### src/rtl/counter_pkg.sv
// Shared types and helpers for the counter component library.
package counter_pkg;

  typedef enum logic {DIR_DOWN = 1'b0, DIR_UP = 1'b1} dir_e;
  typedef enum logic {MODE_WRAP = 1'b0, MODE_SAT = 1'b1} ovf_mode_e;

  // Width of a counter holding 0..n-1, never narrower than one bit.
  function automatic int clog2_min1(input int n);
    return (n <= 2) ? 1 : $clog2(n);
  endfunction

endpackage

### src/rtl/mod_updown_counter_en_prescaler.sv
// Enable prescaler: tick on every PRESCALE-th en cycle; restart returns it to 0.
// Latency: tick is combinational from en and the registered phase.
module en_prescaler
  import counter_pkg::*;
#(
  parameter int PRESCALE = 1
) (
  input  logic clk,
  input  logic reset,
  input  logic en,
  input  logic restart,
  output logic tick
);

  localparam int W = clog2_min1(PRESCALE);
  localparam logic [W-1:0] LAST = W'(PRESCALE - 1);

  logic [W-1:0] phase;

  assign tick = en && (phase == LAST);

  // With PRESCALE=1 LAST is 0, so phase never leaves 0 and tick == en.
  always_ff @(posedge clk or posedge reset) begin
    if (reset) begin
      phase <= '0;
    end else if (restart) begin
      phase <= '0;
    end else if (en) begin
      phase <= tick ? '0 : phase + W'(1);
    end
  end

endmodule

### src/rtl/mod_updown_counter.sv
// Up/down modulus counter with load, clear, wrap/saturate and enable prescaler; 1 clk latency.
// Optional sticky overflow flag (ovf/ovf_clr) under MOD_COUNTER_STICKY_OVF_EN.
module mod_updown_counter
  import counter_pkg::*;
#(
  parameter int SIZE     = 4,
  parameter int PRESCALE = 1
) (
  input  logic            clk,
  input  logic            reset,
  input  logic            clr,
  input  logic            en,
  input  logic            up_dn,
  input  logic            load,
  input  logic [SIZE-1:0] load_val,
  input  logic [SIZE-1:0] max_val,
  input  logic            sat_mode,
  output logic [SIZE-1:0] cur_count,
  output logic            tc,
  output logic            wrap
`ifdef MOD_COUNTER_STICKY_OVF_EN
  ,
  input  logic            ovf_clr,
  output logic            ovf
`endif
);

  dir_e            dir;
  ovf_mode_e       mode;
  logic            tick;
  logic [SIZE-1:0] step_val;
  logic            step_wrap;
  logic            step_over;

  assign dir  = dir_e'(up_dn);
  assign mode = ovf_mode_e'(sat_mode);
  assign tc   = (dir == DIR_UP) ? (cur_count == max_val) : (cur_count == '0);

  en_prescaler #(.PRESCALE(PRESCALE)) u_prescaler (
    .clk     (clk),
    .reset   (reset),
    .en      (en),
    .restart (clr | load),
    .tick    (tick)
  );

  // step_over marks a step refused at a boundary in saturate mode.
  always_comb begin
    step_val  = cur_count;
    step_wrap = 1'b0;
    step_over = 1'b0;
    if (dir == DIR_UP) begin
      if (cur_count < max_val) begin
        step_val = cur_count + SIZE'(1);
      end else if (mode == MODE_SAT) begin
        step_val  = max_val;
        step_over = 1'b1;
      end else begin
        step_val  = '0;
        step_wrap = 1'b1;
      end
    end else begin
      if (cur_count > max_val) begin
        step_val = max_val;
      end else if (cur_count != '0) begin
        step_val = cur_count - SIZE'(1);
      end else if (mode == MODE_SAT) begin
        step_over = 1'b1;
      end else begin
        step_val  = max_val;
        step_wrap = 1'b1;
      end
    end
  end

  always_ff @(posedge clk or posedge reset) begin
    if (reset) begin
      cur_count <= '0;
      wrap      <= 1'b0;
    end else if (clr) begin
      cur_count <= '0;
      wrap      <= 1'b0;
    end else if (load) begin
      cur_count <= (load_val > max_val) ? max_val : load_val;
      wrap      <= 1'b0;
    end else if (tick) begin
      cur_count <= step_val;
      wrap      <= step_wrap;
    end else begin
      wrap      <= 1'b0;
    end
  end

`ifdef MOD_COUNTER_STICKY_OVF_EN
  // A set on the same edge as ovf_clr wins.
  always_ff @(posedge clk or posedge reset) begin
    if (reset) begin
      ovf <= 1'b0;
    end else if (!clr && !load && tick && (step_wrap || step_over)) begin
      ovf <= 1'b1;
    end else if (ovf_clr) begin
      ovf <= 1'b0;
    end
  end
`endif

endmodule
### config.mk
export PLATFORM = asap7
export DESIGN_NAME = mod_updown_counter
export DESIGN_NICKNAME = d
export VERILOG_FILES = /design/src/rtl/counter_pkg.sv /design/src/rtl/mod_updown_counter_en_prescaler.sv /design/src/rtl/mod_updown_counter.sv
export SDC_FILE = /design/constraint.sdc
export NUM_CORES = 1
export LEC_CHECK = 0
export BUFFER_PORTS_ARGS = -buffer_cell BUFx3_ASAP7_75t_R
export CAP_MARGIN = 20
export CORE_MARGIN = 1.2
export CORE_UTILIZATION = 50
export CORNER = TC
export DETAILED_ROUTE_END_ITERATION = 10
export PLACE_DENSITY = 0.74
export SLEW_MARGIN = 20
export SYNTH_ARGS = -nofsm -noshare
export SYNTH_HDL_FRONTEND = slang
export SYNTH_HIERARCHICAL = 1
export SYNTH_MINIMUM_KEEP_SIZE = 0
export SYNTH_SLANG_ARGS = --single-unit
### constraint.sdc
# times in ps, capacitances in fF
create_clock -name clk -period 765 [get_ports clk]
set_input_delay 153 -clock clk [delete_from_list [all_inputs] [get_ports clk]]
set_output_delay 153 -clock clk [all_outputs]
set_load 1 [all_outputs]
### Yosys cells after proc, flatten, opt, wreduce, memory -nomap -nowiden

Cells that the tools add are included.

* register bits: 6
* input port bits: 15
* output and inout port bits: 6
* logic and storage cells: 41

* $add $sub $neg: 3
* order comparisons: 3
* equal/unequal tests: 2
* mux-type cells: 22
* bitwise logic cells: 2
* reductions and logical operators: 6

Operators by type and width (count)
* $mux 4: 10
* $mux 1: 12
* $gt 4x4->1: 2
* $ne 6x4->1 const B: 1
* $add 4x1->4 const B: 1
* $eq 4x4->1: 1
* $logic_not 4->1: 1
* $lt 4x4->1: 1
* $reduce_bool 4->1: 1
* $sub 4x1->4 const B: 1
* $reduce_bool 3->1: 1
* $reduce_and 2->1: 1
* $reduce_bool 2->1: 1
* $add 1x1->1 const B: 1
* $logic_and 1x1->1: 1
* $not 1->1: 1
* $or 1x1->1: 1

### Longest topological paths before layout

* depth in word-level cells: 7
* depth in mapped cells: 7
* depth with buffers taken out: 6

### Hierarchy

Netlist, hierarchy kept.

Modules (own cells, without submodules)
* mod_updown_counter: instances 1, cells an instance 111, area an instance 13.603 µm², seq. area each 1.895 µm²
* en_prescaler: instances 1, cells an instance 5, area an instance 0.773 µm², seq. area each 0.379 µm²

### Worst setup path before layout

No wires, ideal clock.

* path type: in2out
* start: input port max_val[1]
* end: output port tc
* arrival: 265.2 ps
* required time: 612.0 ps
* slack: 346.8 ps
* stages on the path: 4
* path buffers: 1
* path through: BUFx6f -> XOR2x2 -> AND4x2 -> AO21x1

* longest elaborated chain between the ends: 2

RTL lines
* start, declared: line mod_updown_counter.sv:16 `input logic [SIZE-1:0] max_val,`
* $eq 4x4->1: line mod_updown_counter.sv:37 `assign tc = (dir == DIR_UP) ? (cur_count == max_val) : (cur_count == '0);`
* $mux 1: line mod_updown_counter.sv:37
* end, declared: line mod_updown_counter.sv:19 `output logic tc,`

No other way between the ends.

### Final worst setup path

Ends and elaborated chain as after synthesis.

==> impl_results.md <==
- Run status: finished, final reports clean
- Register bit total from synthesis: 6
- Fin Setup TNS: 0 ps
- CP bufs+invs: 2
- Vias in the first global route: 1129
- Netlist Area Pre-Place: 14.4 µm²
- Final Instance Area: approximately 17 µm²
- Worst Slack Setup Final: 317 ps
- GR Layer Usage M4: 1.39%
- Cell repeated most along the worst path: BUFx3
- Internal: 0.0254 mW
- Synth-to-layout area growth: 15.6%
- Cell Area, Placed: 16.4 µm²
- Synth warnings: 33
- Worst setup SP type: primary input
- Initial Utilization: 53.0%
- LEAKAGE: 11.2 nW
- Routed WL: 278 µm
- Top_reg_cell synth: DFFASRHQNx1
- Arrival time at the worst endpoint: 295 ps
- Pin count of the biggest net entering global routing: 11
- Final ANT Viol Nets: 0
- GRT Total Usage: under 10%
- Fmax: 2230 MHz
- Sw frac: a little over two fifths
- CP Capture Type: primary output
- Yosys top cell area share: 15.8%
- HPWL Detailed: around 240 µm
- Synth top area cells: DFFASRHQNx1 16%, AO221x1 7.1%, AND4x1 7.1%, AO21x1 5.5%, BUFx6f 5.1%
- Post_cts resized: 0
- CTS tree: done
- Ports: 21
- Clock power share: 15.8%
- Synth area leader: DFFASRHQNx1
- Most used routing layer: M3
- R2r startpoint: cur_count[2]
- DR WL/cell: 1.61 µm
- Hold endpoint: u_prescaler/phase
- Cells after Synth: 116
- Hold path cells: 1
- Worst path max stage delay: 41 ps
- # H-tree levels: 1
- Tot Pwr: between 0.04 and 0.05 mW
- Post-route minimum period: 448 ps
- Routability-driven placement congestion ratio: ~0.48
- IO Port Bufs: 20
- Post-CTS setup buffers: 0
- Final Non-Filler Cells: 173
- Synth cell types: 36
- Rel. slew slack: 63.7%
- Number of diodes: 0
- Chip height: ~7.8 µm
- Setup-failing EPs final: 0
- M2 GRT Util: 12.4%
- Clock buffer count from CTS: 3
- Remaining routing DRC violations: 0
- GRT M3 Usage: 12.6%
- Switching Power: 0.0190 mW
- Root buffer cell: BUFx2
- Max rail drop VDD: 0.00119 V
- GR Overflow Total: 0
- Drt first pass iters: 3
- RR Endpoint: cur_count[0]
- Hold Vio Cnt, Final: 0
- Comb pwr share: 62.3%
- Worst Path Required: approximately 610 ps
- Rows: 19
- Clock Latency Late Sink: 35 ps
- P per Cell Area: 2670 nW/µm²
- Worst slew pin tran: ~120 ps
- Die width: ~7.8 µm
- Clock transition at path regs: 12 ps
- RSZ-0062 raised after global routing: no
- Via count: about 1200
- Post-synthesis sequential area ratio: between 15 and 20%
- Max-Cap Viols: 0
- Multi-input gate area: just over 10 µm²
- CTS Hold Buffers Added: 0
- Worst hold path class: register to register
- Clock Skews: approximately 1.8 ps
- Clk sinks: 6
- Post-Place Cells: 170
- Core area: 27.1 µm²
- Maximum root-to-sink buffer count: 2
- Fillers: approximately 160
- Layout cell share with drive strength beyond 1: approximately a third
- Max Slew Vio Count: 0
- Crit path kind: primary input to primary output
- DR vias/cell: between 6 and 7
- Register area: 2.27 µm²
- CP Max Fanout: 8
- Flop pwr share: 21.9%
- Commonest cells after routing, fill and taps aside: 20 x BUFx3, 14 x INVx1, 10 x AND4x1
- # nets final: 152
- Die area: between 60 and 70 µm²
- Ys async rst share: 100%
- Most common cell after layout, fill and taps aside: BUFx3
- Reg2Reg Depth: 6
- Period utilisation layout: between 50% and 60%
- Crit-path cells: BUFx3 > XOR2x2 > AND4x2 > AO21x1 > BUFx3
- Detailed Route Iter0 Violations: 48
- Setup slack, reg-to-reg: 429 ps
- Hold Crit Start: u_prescaler/phase
- First-pass GRT wire length: 469 µm
- Critical path's top delay family: simple AND/OR/NAND/NOR gates
- Slowest-stage cell, CP: AND4x2
- Pre-CTS setup slack: 317 ps
- Avg Cell Area, Syn: 0.124 µm²
## state kept, by name (all words and copies together), names as in the netlist
register,flops
cur_count,4
u_prescaler/phase,1
wrap,1
## cells by family (layout without fill, tap and decap cells)
family / after synthesis / in the layout / share of synthesized area [%]
AO/OA/AOI/OAI: 36 / 36 / 33.5
XOR/XNOR: 8 / 8 / 9.43
adder cells (fa/ha/maj): 1 / 1 / 0.913
buffers and inverters: 23 / 38 / 11.7
flip-flops: 6 / 6 / 15.8
other: 2 / 6 / 0.609
AND/OR/NAND/NOR: 40 / 40 / 28.1
## Yosys cell counts, types with 3 or more instances
cell type / number
NOR3x1: 4
OR2x2: 3
OAI21x1: 3
OR3x1: 4
XOR2x1: 3
AND4x1: 10
INVx1: 14
NOR2x1: 4
NAND2x1: 5
AO221x1: 7
OA211x2: 3
AND3x1: 5
BUFx6f: 5
AO21x1: 9
AO211x2: 3
DFFASRHQNx1: 6
## cell type report
type                            count  area share (%)
Tap cell                           38            6.67
Tie cell                            6            1.58
Multi-Input combinational cell     85            62.2
Inverter                           15            4.04
Sequential cell                     6            13.7
Clock buffer                        3            1.32
Timing Repair Buffer               20            10.5
## per-layer routing
metal  share of wire (%)  routed length (µm)
M2                    36                 100
M3                    50                 138
M4                   8.3                  23
M5                   5.4                  15
M6                     0                   0
M7                     0                   0
## how the worst max path moves through the flow
stage | end | depth (start not counted) | slack (ps) | from
after CTS | tc | 5 | 317 | max_val[1]
final | tc | 5 | 317 | max_val[1]
after global placement | tc | 5 | 319 | max_val[1]
after global routing | tc | 5 | 313 | max_val[1]
after detailed placement | tc | 5 | 317 | max_val[1]
after floorplan | tc | 4 | 347 | max_val[1]
## power groups by stage
stage                     registers (mW)  logic, mW  clock network (mW)
final                            0.00973     0.0277             0.00701
after global routing             0.00985     0.0292             0.00757
after CTS                        0.00970     0.0277             0.00698
after detailed placement         0.00982     0.0276                   0
after global placement           0.00984     0.0275                   0
after floorplan                  0.00796     0.0256                   0
## stage by stage
stage | hold slack, ps | utilization [%]
floorplan | 59.1 | -
detailed placement | 62.4 | 60.4
global placement | 61.6 | 60.4
CTS | 62.2 | 61.2
global route | 64.3 | 61.2
finish | 61.4 | 61.2
No activity file was read; power rests on OpenSTA's default activity.
